--- src/rtl/control_sequencer.sv ---
// Three-clock-per-instruction sequencer: fetches opcode/immediate from an external
// program memory addressed by count, and executes load/ALU operations on A, B and result.
module control_sequencer #(
    parameter int PROG_LEN = 6
) (
    input  logic       clk,
    input  logic       rst,
    input  logic       start,
    input  logic [2:0] Opcode,
    input  logic [3:0] in,
    output logic [2:0] count,
    output logic [3:0] reg_a,
    output logic [3:0] reg_b,
    output logic [7:0] result,
    output logic       res_valid,
    output logic       busy,
    output logic       done,
    output logic [2:0] state_dbg
);

    typedef enum logic [2:0] {
        S_IDLE  = 3'd0,
        S_FETCH = 3'd1,
        S_EXEC  = 3'd2,
        S_STEP  = 3'd3,
        S_HALT  = 3'd4
    } state_t;

    localparam logic [2:0] OP_CLR  = 3'b000;
    localparam logic [2:0] OP_LDA  = 3'b001;
    localparam logic [2:0] OP_LDB  = 3'b010;
    localparam logic [2:0] OP_ADD  = 3'b011;
    localparam logic [2:0] OP_SUB  = 3'b100;
    localparam logic [2:0] OP_MUL  = 3'b101;
    localparam logic [2:0] LAST_PC = 3'(PROG_LEN - 1);

    state_t     state, state_nxt;
    logic [2:0] pc, pc_nxt;
    logic [2:0] ir;
    logic [3:0] imm;

    // start is a level request with no handshake: it is only looked at in IDLE
    // and HALT, and is silently ignored while a program is running.
    always_ff @(posedge clk or posedge rst) begin
        if (rst) begin
            state <= S_IDLE;
            pc    <= 3'd0;
        end else begin
            state <= state_nxt;
            pc    <= pc_nxt;
        end
    end

    always_comb begin
        state_nxt = state;
        pc_nxt    = pc;
        unique case (state)
            S_IDLE, S_HALT: begin
                if (start) begin
                    pc_nxt    = 3'd0;
                    state_nxt = S_FETCH;
                end
            end
            S_FETCH: state_nxt = S_EXEC;
            S_EXEC:  state_nxt = S_STEP;
            S_STEP: begin
                if (pc == LAST_PC) begin
                    state_nxt = S_HALT;
                end else begin
                    pc_nxt    = pc + 3'd1;
                    state_nxt = S_FETCH;
                end
            end
            default: begin
                state_nxt = S_IDLE;
                pc_nxt    = 3'd0;
            end
        endcase
    end

    // Datapath: latch the instruction in FETCH, apply it at the EXEC edge.
    always_ff @(posedge clk or posedge rst) begin
        if (rst) begin
            ir        <= 3'd0;
            imm       <= 4'd0;
            reg_a     <= 4'd0;
            reg_b     <= 4'd0;
            result    <= 8'd0;
            res_valid <= 1'b0;
        end else begin
            res_valid <= 1'b0;
            if (state == S_FETCH) begin
                ir  <= Opcode;
                imm <= in;
            end
            if (state == S_EXEC) begin
                unique case (ir)
                    OP_CLR: begin
                        reg_a  <= 4'd0;
                        reg_b  <= 4'd0;
                        result <= 8'd0;
                    end
                    OP_LDA: reg_a <= imm;
                    OP_LDB: reg_b <= imm;
                    OP_ADD: begin
                        result    <= {4'b0, reg_a} + {4'b0, reg_b};
                        res_valid <= 1'b1;
                    end
                    OP_SUB: begin
                        result    <= {4'b0, reg_a} - {4'b0, reg_b};
                        res_valid <= 1'b1;
                    end
                    OP_MUL: begin
                        result    <= {4'b0, reg_a} * {4'b0, reg_b};
                        res_valid <= 1'b1;
                    end
                    default: ;
                endcase
            end
        end
    end

    assign count     = pc;
    assign busy      = (state == S_FETCH) || (state == S_EXEC) || (state == S_STEP);
    assign done      = (state == S_HALT);
    assign state_dbg = state;

endmodule
--- config.mk ---
export PLATFORM = asap7
export DESIGN_NAME = control_sequencer
export DESIGN_NICKNAME = d
export VERILOG_FILES = /design/src/rtl/control_sequencer.sv
export SDC_FILE = /design/constraint.sdc
export NUM_CORES = 1
export LEC_CHECK = 0
export BUFFER_PORTS_ARGS = -buffer_cell BUFx2_ASAP7_75t_R
export CORE_MARGIN = 2
export CORE_UTILIZATION = 43
export CORNER = TC
export DETAILED_ROUTE_END_ITERATION = 12
export PLACE_DENSITY_LB_ADDON = 0.12
export SETUP_SLACK_MARGIN = 2.0
export SYNTH_ARGS = -nofsm -noshare
export SYNTH_HDL_FRONTEND = slang
export SYNTH_SLANG_ARGS = --single-unit
--- constraint.sdc ---
# times in ps, capacitances in fF
create_clock -name clk -period 885 [get_ports clk]
set_clock_uncertainty 15 [all_clocks]
set_input_delay 0 -clock clk [delete_from_list [all_inputs] [get_ports clk]]
set_output_delay 0 -clock clk [all_outputs]
set_load 1 [all_outputs]
--- asap7_excerpts/config.mk ---
# From asap7/config.mk (excerpt)
# The design's config.mk overrides what is set with ?=.
export DONT_USE_CELLS          = *x1p*_ASAP7* *xp*_ASAP7*
export DONT_USE_CELLS          += SDF* ICG*
export IO_PLACER_H             ?= M4
export IO_PLACER_V             ?= M5
export MIN_ROUTING_LAYER       ?= M2
export MIN_CLK_ROUTING_LAYER   ?= M4
export MAX_ROUTING_LAYER       ?= M7
--- asap7_excerpts/tech.lef ---
# From asap7/lef/asap7_tech_1x_201209.lef (excerpt)
LAYER M1
  TYPE ROUTING ;
  DIRECTION VERTICAL ;
  PITCH 0.036 ;
  WIDTH 0.018 ;
END M1
LAYER M2
  TYPE ROUTING ;
  DIRECTION HORIZONTAL ;
  WIDTH 0.018 ;
  PITCH 0.045 0.036 ;
END M2
LAYER M3
  TYPE ROUTING ;
  DIRECTION VERTICAL ;
  PITCH 0.036 ;
  WIDTH 0.018 ;
END M3
LAYER M4
  TYPE ROUTING ;
  DIRECTION HORIZONTAL ;
  PITCH 0.048 ;
  WIDTH 0.024 ;
END M4
LAYER M5
  TYPE ROUTING ;
  DIRECTION VERTICAL ;
  PITCH 0.048 ;
  WIDTH 0.024 ;
END M5
LAYER M6
  TYPE ROUTING ;
  DIRECTION HORIZONTAL ;
  PITCH 0.064 ;
  WIDTH 0.032 ;
END M6
LAYER M7
  TYPE ROUTING ;
  DIRECTION VERTICAL ;
  PITCH 0.064 ;
  WIDTH 0.032 ;
  TYPE ROUTING ;
  DIRECTION VERTICAL ;
END M7
# From asap7/lef/asap7sc7p5t_28_R_1x_220121a.lef (excerpt)
SITE asap7sc7p5t
  CLASS CORE ;
  SIZE 0.054 BY 0.270 ;
END asap7sc7p5t
--- asap7_excerpts/setRC.tcl ---
# From asap7/setRC.tcl (excerpt)
# kohm/um and fF/um, for estimates until the routed wires are extracted.
set_layer_rc -layer M2 -resistance 4.62311E-02 -capacitance 1.84542E-01
set_layer_rc -layer M3 -resistance 3.63251E-02 -capacitance 1.53955E-01
set_layer_rc -layer M4 -resistance 2.03083E-02 -capacitance 1.89434E-01
set_layer_rc -layer M5 -resistance 1.93005E-02 -capacitance 1.71593E-01
set_layer_rc -layer M6 -resistance 1.18619E-02 -capacitance 1.76146E-01
set_layer_rc -layer M7 -resistance 1.25311E-02 -capacitance 1.47030E-01
set_wire_rc -signal -resistance 3.23151E-02 -capacitance 1.73323E-01
set_wire_rc -clock -resistance 5.13971E-02 -capacitance 1.44549E-01
--- asap7_excerpts/cells.lib ---
/* Parts of the Liberty data used for synthesis and timing (excerpt, values as in the source). It
   holds, for a selection of cell families, the type with the most instances after synthesis. Some
   cells of the worst setup path after synthesis are included. Some of that path's arcs have their
   delay table, in full. Where several tables fit an arc's edges, the slowest sets its delay; tables
   that set no delay on this path are left out. The other tables are samples, cut to their first
   index points. All files have the units and conditions of the first. Everything else is left out.
   */
/* asap7/lib/NLDM/asap7sc7p5t_INVBUF_RVT_TT_nldm_220122.lib.gz */
library (asap7sc7p5t_INVBUF_RVT_TT_nldm_211120) {
  delay_model : table_lookup;
  capacitive_load_unit (1,ff);
  leakage_power_unit : "1pW";
  time_unit : "1ps";
  voltage_unit : "1V";
  nom_temperature : 25;
  nom_voltage : 0.7;
  operating_conditions (PVT_0P7V_25C) {
    process : 1;
    temperature : 25;
    voltage : 0.7;
  }
  lu_table_template (delay_template_7x7_x1) {
    variable_1 : input_net_transition;
    variable_2 : total_output_net_capacitance;
  }
  power_lut_template (power_template_7x7_x1) {
    variable_1 : input_transition_time;
    variable_2 : total_output_net_capacitance;
  }
  cell (BUFx3_ASAP7_75t_R) {
    area : 0.08748;
    pin (Y) {
      direction : output;
      function : "A";
      max_capacitance : 92.16;
      timing () {
        related_pin : "A";
        timing_sense : positive_unate;
        timing_type : combinational;
        cell_rise (delay_template_7x7_x1) {
          index_1 ("5, 10, 20, 40, 80, 160, 320");
          index_2 ("1.44, 2.88, 5.76, 11.52, 23.04, 46.08, 92.16");
          values ( \
            "15.3359, 17.743, 21.9643, 29.8402, 45.2127, 75.7325, 136.685", \
            "17.108, 19.5031, 23.7218, 31.6066, 46.9681, 77.5072, 138.462", \
            "20.3993, 22.7706, 26.961, 34.7612, 50.1283, 80.6707, 141.619", \
            "25.6271, 28.069, 32.3295, 40.228, 55.5787, 85.9752, 146.954", \
            "32.6833, 35.2581, 39.5581, 47.4627, 62.842, 93.3083, 154.336", \
            "41.9449, 44.8229, 49.3642, 57.2867, 72.6131, 103.187, 164.469", \
            "53.6869, 56.99, 62.0785, 70.2437, 85.4655, 115.86, 176.886" \
          );
        }
      }
    }
    pin (A) {
      direction : input;
      capacitance : 0.62959;
    }
  }
  cell (INVx1_ASAP7_75t_R) {
    area : 0.04374;
    leakage_power () {
      value : 51.1588;
    }
    pin (Y) {
      direction : output;
      function : "!A";
      max_capacitance : 46.08;
      internal_power () {
        related_pin : "A";
        rise_power (power_template_7x7_x1) {
          index_1 ("5, 10, 20");
          index_2 ("0.72, 1.44, 2.88");
          values ( \
            "0.121576, 0.124757, 0.126906", \
            "0.116237, 0.119238, 0.120157", \
            "0.114365, 0.116262, 0.120033" \
          );
        }
      }
    }
    pin (A) {
      direction : input;
      capacitance : 0.619928;
    }
  }
}
/* asap7/lib/NLDM/asap7sc7p5t_SEQ_RVT_TT_nldm_220123.lib */
library (asap7sc7p5t_SEQ_RVT_TT_nldm_220123) {
  power_lut_template (passive_power_template_7x1) {
    variable_1 : input_transition_time;
  }
  cell (DFFASRHQNx1_ASAP7_75t_R) {
    area : 0.37908;
    leakage_power () {
      value : 288.555;
    }
    pin (QN) {
      direction : output;
      function : "IQN";
      max_capacitance : 46.08;
    }
    pin (CLK) {
      direction : input;
      capacitance : 0.462899;
      internal_power () {
        when : "(!D * !RESETN * !SETN * !QN)";
        rise_power (passive_power_template_7x1) {
          index_1 ("5, 10");
          values ( \
            "0.267014, 0.264108" \
          );
        }
      }
    }
    pin (D) {
      direction : input;
      capacitance : 0.561679;
    }
    pin (RESETN) {
      direction : input;
      capacitance : 0.73979;
    }
    pin (SETN) {
      direction : input;
      capacitance : 1.07945;
    }
    ff (IQN,IQNN) {
      clear : "!SETN";
      clocked_on : "CLK";
      next_state : "!D";
      preset : "!RESETN";
    }
  }
}
/* asap7/lib/NLDM/asap7sc7p5t_SIMPLE_RVT_TT_nldm_211120.lib.gz */
library (asap7sc7p5t_SIMPLE_RVT_TT_nldm_211120) {
  lu_table_template (delay_template_7x7_x1) {
    variable_1 : input_net_transition;
    variable_2 : total_output_net_capacitance;
  }
  cell (NOR2x1_ASAP7_75t_R) {
    area : 0.08748;
    leakage_power () {
      value : 82.0628;
    }
    pin (Y) {
      direction : output;
      function : "(!A * !B)";
      max_capacitance : 46.08;
    }
    pin (A) {
      direction : input;
      capacitance : 1.00136;
    }
    pin (B) {
      direction : input;
      capacitance : 1.01718;
    }
  }
  cell (OR3x1_ASAP7_75t_R) {
    area : 0.08748;
    leakage_power () {
      value : 98.7865;
    }
    pin (Y) {
      direction : output;
      function : "(A) + (B) + (C)";
      max_capacitance : 46.08;
    }
    pin (A) {
      direction : input;
      capacitance : 0.591509;
    }
    pin (B) {
      direction : input;
      capacitance : 0.553062;
    }
    pin (C) {
      direction : input;
      capacitance : 0.553348;
    }
  }
  cell (XOR2x2_ASAP7_75t_R) {
    area : 0.16038;
    pin (Y) {
      direction : output;
      function : "(A * !B) + (!A * B)";
      max_capacitance : 92.16;
      timing () {
        related_pin : "B";
        timing_sense : negative_unate;
        timing_type : combinational;
        when : "A";
        cell_rise (delay_template_7x7_x1) {
          index_1 ("5, 10, 20, 40, 80, 160, 320");
          index_2 ("1.44, 2.88, 5.76, 11.52, 23.04, 46.08, 92.16");
          values ( \
            "32.5345, 36.3248, 42.84, 54.7157, 77.7193, 123.356, 214.509", \
            "34.2749, 38.0655, 44.5554, 56.4433, 79.4343, 125.095, 216.234", \
            "37.7394, 41.5295, 48.0387, 59.902, 82.9035, 128.555, 219.702", \
            "43.6157, 47.4716, 53.9766, 65.8144, 88.7999, 134.452, 225.6", \
            "52.0016, 55.7896, 62.2897, 74.1808, 97.1982, 142.854, 233.986", \
            "63.9462, 67.7605, 74.2719, 86.1931, 109.219, 154.952, 246.014", \
            "81.2097, 85.0174, 91.5746, 103.507, 126.559, 172.199, 263.328" \
          );
        }
      }
    }
    pin (A) {
      direction : input;
      capacitance : 0.920837;
    }
    pin (B) {
      direction : input;
      capacitance : 0.972031;
    }
  }
}
### Word level (Yosys, flattened, before mapping)

Index checks and enable logic that the tools add are counted.

* register bits: 30
* output and inout bits: 25
* logic and storage cells: 50

* add/sub/neg operators: 3
* multipliers: 1
* eq/ne operators: 12
* multiplexer cells: 11
* bitwise gates (word level): 1
* reductions and logical operators: 14

Operators with widths (count)
* 8-bit case mux with 4 select lines: 1
* 4-bit case mux with 2 select lines: 2
* 3-bit by 2-bit == test with 1-bit output, second input constant: 4
* 3-bit == test, second input constant: 4
* 3-bit 2-to-1 mux: 4
* 3-bit case mux with 4 select lines: 1
* 3-bit case mux with 3 select lines: 1
* 4-bit by 4-bit multiplier with 8-bit output: 1
* 3-bit by 1-bit == test with 1-bit output, second input constant: 2
* 3-bit logical NOT: 2
* 2-bit AND reduction: 3
* 4-bit by 4-bit adder with 5-bit output: 1
* 4-bit by 4-bit subtractor with 5-bit output: 1
* 2-bit inequality test, second input constant: 2
* 2-bit nonzero test: 2
* 4-bit nonzero test: 1
* 2-bit OR reduction: 2
* 3-bit by 1-bit adder with 3-bit output, second input constant: 1
* 3-bit AND reduction: 1
* 3-bit OR reduction: 1
* 1-bit logical OR: 2
* 1-bit 2-to-1 mux: 2
* 1-bit NOT: 1

### Depth between registers and ports, before layout

* depth after elaboration: 4
* depth in mapped cells: 11

### Worst setup path before layout

Ideal clock, no wire load.

* kind: register to register
* start: register reg_a[2]
* end: register result[4]
* arrival time: 432.8 ps
* data required time: 842.2 ps
* path slack: 409.4 ps
* cell stages (with the launch flop): 12
* buffers on the path: 1
* clock period less this slack: 475.6 ps
* cells stage by stage: DFFASRHQNx1 -> BUFx3 -> OR2x2 -> XNOR2x2 -> XOR2x2 -> FAx1 -> INVx1 -> FAx1 -> XNOR2x2 -> XNOR2x2 -> AOI221x1 -> AOI21x1

* cells in the longest elaborated chain, start to end: 2

Ends and longest elaborated chain
* start, declared: line 12 `output logic [3:0] reg_a,`
* start signal, assigned: line 103 `OP_LDA: reg_a <= imm;`
* 4-bit by 4-bit multiplier with 8-bit output (tied with other cells): line 114 `result <= {4'b0, reg_a} * {4'b0, reg_b};`
* 8-bit case mux with 4 select lines (*): line 97 `unique case (ir)`
* end signal, assigned: line 106 `result <= {4'b0, reg_a} + {4'b0, reg_b};`
* end signal, assigned: line 110 `result <= {4'b0, reg_a} - {4'b0, reg_b};`
* end signal, assigned: line 114
* end, declared: line 14 `output logic [7:0] result,`

Mark *: on every way between the ends. The rest lies on a longest branch, timed or not.
A chain may end at the register's enable or synchronous reset.

### Worst setup path in the final report

Ends and elaborated chain as after synthesis.

### Cells and area after synthesis, for the excerpt's cell types

Instances and area
* INVx1: count 36, area 1.575 um^2
* DFFASRHQNx1: count 30, area 11.372 um^2
* NOR2x1: count 16, area 1.400 um^2
* OR3x1: count 15, area 1.312 um^2
* BUFx3: count 8, area 0.700 um^2
* XOR2x2: count 4, area 0.642 um^2
* types not in the excerpt (35): count 134, area 15.980 um^2
* all cells: count 243, area 32.980 um^2

### Worst setup path after synthesis, arc by arc

Ideal clock, no wire load.

* kind: register to register
* clock arrival at the launching flip-flop: 0.0 ps

Arcs
* DFFASRHQNx1: timing arc CLK->QN, transitions rise->rise, slew at the input 0.0 ps, fanout 2, load capacitance 2.45 fF, arc delay 60.7 ps
* BUFx3: timing arc A->Y, transitions rise->rise, slew at the input 35.5 ps, fanout 8, load capacitance 6.42 fF, arc delay 32.0 ps
* OR2x2: timing arc B->Y, transitions rise->rise, slew at the input 23.4 ps, fanout 2, load capacitance 1.90 fF, arc delay 25.0 ps
* XNOR2x2: timing arc B->Y, transitions rise->fall, slew at the input 13.1 ps, fanout 1, load capacitance 0.96 fF, arc delay 35.2 ps
* XOR2x2: timing arc B->Y, transitions fall->rise, slew at the input 10.4 ps, fanout 1, load capacitance 2.00 fF, arc delay 35.9 ps
* FAx1: timing arc B->CON, transitions rise->fall, slew at the input 15.1 ps, fanout 5, load capacitance 3.71 fF, arc delay 36.3 ps
* FAx1: timing arc CON->SN, transitions fall->rise, slew at the input 58.5 ps, fanout 2, load capacitance 1.58 fF, arc delay 32.6 ps
* INVx1: timing arc A->Y, transitions rise->fall, slew at the input 57.3 ps, fanout 2, load capacitance 2.42 fF, arc delay 25.8 ps
* FAx1: timing arc B->CON, transitions fall->rise, slew at the input 29.0 ps, fanout 3, load capacitance 2.48 fF, arc delay 42.1 ps
* XNOR2x2: timing arc A->Y, transitions rise->fall, slew at the input 63.3 ps, fanout 1, load capacitance 0.84 fF, arc delay 45.5 ps
* XNOR2x2: timing arc B->Y, transitions fall->rise, slew at the input 10.8 ps, fanout 1, load capacitance 0.87 fF, arc delay 28.7 ps
* AOI221x1: timing arc B1->Y, transitions rise->fall, slew at the input 10.6 ps, fanout 1, load capacitance 1.13 fF, arc delay 17.2 ps
* AOI21x1: timing arc B->Y, transitions fall->rise, slew at the input 28.3 ps, fanout 1, load capacitance 0.56 fF, arc delay 15.8 ps

* arrival time: 432.8 ps
* data required time: 842.2 ps
* path slack: 409.4 ps

==> impl_summary.md <==
Timing
Adding up every negative setup slack in the final design gives 0 ps. The number of slew-limit violations in the final report is 0. Of the available clock period, the critical path in the final layout requires 57.37%. Measured against its own limit, the worst slew margin works out to 19.24%.

For the pin with the worst max-slew slack, the measured transition is 258.4 ps. Setup violations remaining at the end of the flow were counted as 0. The hold violation count in the final report was 0. Subtracting the final worst setup slack from the clock period gives 507.7 ps.

Setup repair after global routing left no endpoint under its margin. The maximum clock frequency is 1970 MHz.

GRT
The total global routing overflow is 0. The number of global-route vias before repair came to 2134. In the global route stage, overall resource usage came out at 4.865%. The pin count of the biggest net entering global routing is 31. The first global-routing pass estimated 1045 µm of wire.

Drt
In the routed design, unresolved DRC markers number 0. The first TritonRoute pass finished after 2 iterations. The length of routed wiring on M2 is 261 µm. The routed wirelength normalized by instance count is 1.645 µm. Dividing the detail-routed via count by the number of cells gives 6.082. The M3 routed wirelength is 314 µm. The starting DRC count in detailed routing is 66. The number of antenna-violating nets in the routed design is 0. The final layout contains routed wiring with a total length of 645 µm. The M4 wirelength from detailed routing is 53 µm. For this block, the via count after detailed routing is 2384.

Power and ir drop
The share of power burned in registers is 32.3%. Combinational logic is responsible for 58.3% of the overall power. The total internal power is 174.6 µW. The net switching power figure is 131.3 µW. Net switching is 42.93% of the power.

The maximum resistive drop on vdd is 1.971 mV. The areal power density over the cells is 7602 nW/µm². The clock network is responsible for 9.4% of the overall power. The analysis attributes to cell leakage a power of 0.02864 µW.

Placement
The weighted congestion reported at the end of routability-driven placement is 0.5595. Detailed placement ended at an HPWL of 496.2 µm. The placed instance area is 37.21 µm². In this run the tool buffered the top-level ports with 34 buffer cells.

Finish
The antenna diode count is 0. In the layout the commonest cells are BUFx2_ASAP7_75t_R, INVx1_ASAP7_75t_R, DFFASRHQNx1_ASAP7_75t_R, TIEHIx1_ASAP7_75t_R, NOR2x1_ASAP7_75t_R. The ratio of cells with drive above 1 in the final layout is 40.91%. After routing the design area is 40.24 µm².

The most common cell after layout, fill and taps aside is BUFx2_ASAP7_75t_R. From synthesis to final layout, the design area changed by 22.02%. The number of nets in the layout is 347.

Run status
The flow ran to the end, and the final reports show no timing, DRC or antenna violations.

Critical path
The required arrival time at the worst endpoint is 901 ps. Among the stages of the critical path, the cell type that occurs most often is XNOR2x2_ASAP7_75t_R. Of all nets on the critical path, the largest fanout is 9. For this run, the slowest stage of the critical path takes 101 ps. Together, buffers and inverters on the worst path number 1. The data arrival time at the worst-slack endpoint is 523 ps. The endpoint class of the critical path is a register.

The cell type group with the largest total delay on the critical path is XOR/XNOR gates. STA classifies the critical path startpoint as a register. Walking the worst path, the cells encountered are OR2x2 -> XNOR2x2 -> XOR2x2 -> FAx1 -> INVx1 -> FAx1 -> XNOR2x2 -> XNOR2x2 -> AOI221x1 -> AOI21x1.

For this design, the slowest cell found on the critical path is DFFASRHQNx1_ASAP7_75t_R. The class of the most critical setup path is register to register.

Job
Max-cap violations in this run came to 0.

Clocking
The insertion delay of the later-clocked pin in the worst-skew pair is 52 ps. The library cell used as clock root buffer is BUFx2_ASAP7_75t_R. Post-CTS timing repair inserted 0 buffers for setup.

The clock slew seen by the registers of the worst setup and hold paths is 28 ps. Clock tree synthesis inserted a total of 5 buffers. The maximum clock insertion buffer count is 2. TritonCTS built the clock tree. The number of H-tree levels is 2. The clock sink count is 30.

Die
The core region is 72.77 µm². Pin placement for this block handled 35 I/O pins. The initial utilization of the core area, before any placement, comes to 45.32%. The total die area is 162.7 µm².

The die is 12.76 µm tall. The cell row count is 31. Measured along the x axis, the die boundary spans 12.76 µm.

Hold path
In this run the worst hold path is classified as primary input to register.

Yosys
In this run the cell area of the synthesized design comes to 32.98 µm². Sequential elements use 34.48% of the synthesized area. Each instance of the synthesized netlist takes up on average 0.1357 µm².

The number of different library cells used by synthesis comes to 41. The number of storage elements in the synthesis netlist is 30. The number of warnings issued by yosys is 1. In the synthesized netlist, the number of instances is 243.
==> layout make-up <==
| type | instances | area [µm²] |
|---|---|---|
| Fill cell | 423 | 32.53 |
| Tie cell | 30 | 1.312 |
| Multi-Input combinational cell | 160 | 18.53 |
| Tap cell | 62 | 1.808 |
| Sequential cell | 30 | 11.37 |
| Clock buffer | 7 | 0.7727 |
| Timing Repair Buffer | 65 | 4.739 |
| Inverter | 38 | 1.706 |
==> power by group through the flow <==
stage	clock [µW]	sequential, µW	combinational (µW)
floorplan	0	80.9	169
global placement	0	99.5	171
detailed placement	0	100	171
CTS	29.1	98.7	180
global route	30.4	101	189
finish	28.8	98.7	178
==> routing by layer <==
| layer | share of wire [%] | track usage [%] |
|---|---|---|
| M6 | 0 | 0 |
| M2 | 40 | 11.22 |
| M7 | 0 | 0 |
| M5 | 2.5 | 0.9401 |
| M4 | 8.2 | 1.956 |
| M3 | 49 | 9.543 |
==> worst min-delay path: stages <==
cell                delay, ps
BUFx2_ASAP7_75t_R          13
BUFx2_ASAP7_75t_R          16
BUFx2_ASAP7_75t_R          17
INVx1_ASAP7_75t_R           7
BUFx2_ASAP7_75t_R          17
AO32x1_ASAP7_75t_R         19
==> registers in the layout, summed over array words and instances, names as in the netlist <==
| register | flops |
|---|---|
| count | 3 |
| imm | 4 |
| ir | 3 |
| reg_a | 4 |
| reg_b | 4 |
| res_valid | 1 |
| result | 8 |
| state_dbg | 3 |
==> cell families after synthesis <==
logic type,after synthesis,synth area share [%]
simple gates,76,21.71
fa+ha+maj,13,6.720
xor+xnor,18,8.798
compound gates,53,18.97
flops,30,34.48
other cells,1,0.1326
buf+inv,52,9.195
==> through the flow <==
step | hold WS, ps | worst slack, ps | total power (µW) | instances | util, %
floorplan | -4.445 | 409.4 | 250.1 | 272 | -
global placement | 12.12 | 386.2 | 270.3 | 354 | 51.13
detailed placement | 12.27 | 379.2 | 271.5 | 354 | 51.13
CTS | 0.2061 | 379.4 | 307.6 | 389 | 55.00
global route | 2.080 | 358.4 | 320.3 | 392 | 55.30
finish | 5.083 | 377.3 | 305.9 | 392 | 55.30
==> final timing paths <==
path / startpoint / cells past startpoint / end / slack (ps)
setup / recovery: reg_a[2] / 10 / result[4] / 377
hold / removal: start / 6 / state_dbg[2] / 5
setup reg to reg: reg_a[2] / 10 / result[4] / 377
hold reg to reg: result[1] / 1 / result[1] / 41
max in group asynchronous: rst / 3 / reg_b[2] / 797
min in group asynchronous: rst / 3 / result[2] / 12
==> synthesized netlist by cell type <==
| library cell | count | area share [%] |
|---|---|---|
| AOI21x1_ASAP7_75t_R | 5 | 1.8 |
| AOI22x1_ASAP7_75t_R | 3 | 1.3 |
| OR4x1_ASAP7_75t_R | 3 | 0.93 |
| OR2x4_ASAP7_75t_R | 1 | 0.35 |
| FAx1_ASAP7_75t_R | 7 | 4.3 |
| OA21x2_ASAP7_75t_R | 12 | 3.7 |
| OA22x2_ASAP7_75t_R | 2 | 0.88 |
| XNOR2x2_ASAP7_75t_R | 13 | 6.3 |
| AND3x4_ASAP7_75t_R | 1 | 0.62 |
| AO31x2_ASAP7_75t_R | 1 | 0.71 |
| AND2x2_ASAP7_75t_R | 4 | 1.1 |
| TIEHIx1_ASAP7_75t_R | 1 | 0.13 |
| INVx3_ASAP7_75t_R | 1 | 0.22 |
| AO221x2_ASAP7_75t_R | 1 | 0.49 |
| AOI211x1_ASAP7_75t_R | 1 | 0.53 |
| INVx1_ASAP7_75t_R | 36 | 4.8 |
| OR2x2_ASAP7_75t_R | 9 | 2.4 |
| NAND3x1_ASAP7_75t_R | 1 | 0.49 |
| AO32x1_ASAP7_75t_R | 2 | 0.71 |
| AND3x2_ASAP7_75t_R | 1 | 0.31 |
| AO221x1_ASAP7_75t_R | 1 | 0.44 |
| MAJx2_ASAP7_75t_R | 6 | 2.4 |
| AOI221x1_ASAP7_75t_R | 1 | 0.62 |
| NOR2x1_ASAP7_75t_R | 16 | 4.2 |
| XOR2x2_ASAP7_75t_R | 4 | 1.9 |
| AND3x1_ASAP7_75t_R | 12 | 3.2 |
| AO21x1_ASAP7_75t_R | 9 | 2.4 |
| BUFx4f_ASAP7_75t_R | 1 | 0.35 |
| XNOR2x1_ASAP7_75t_R | 1 | 0.53 |
| NAND2x1_ASAP7_75t_R | 11 | 2.9 |
| NOR3x2_ASAP7_75t_R | 1 | 0.88 |
| DFFASRHQNx1_ASAP7_75t_R | 30 | 34 |
| AO22x1_ASAP7_75t_R | 2 | 0.80 |
| OAI21x1_ASAP7_75t_R | 9 | 3.2 |
| BUFx2_ASAP7_75t_R | 3 | 0.66 |
| INVx2_ASAP7_75t_R | 1 | 0.18 |
| OR3x1_ASAP7_75t_R | 15 | 4.0 |
| OA211x2_ASAP7_75t_R | 4 | 1.4 |
| AND4x2_ASAP7_75t_R | 1 | 0.35 |
| BUFx3_ASAP7_75t_R | 8 | 2.1 |
| BUFx6f_ASAP7_75t_R | 2 | 0.88 |
==> what timing repair did <==
action                    CTS  global route
gates resized for setup     0             0
hold buffers               28             3
hold endpoints to repair   34             3
No activity file was read; power rests on OpenSTA's default activity.
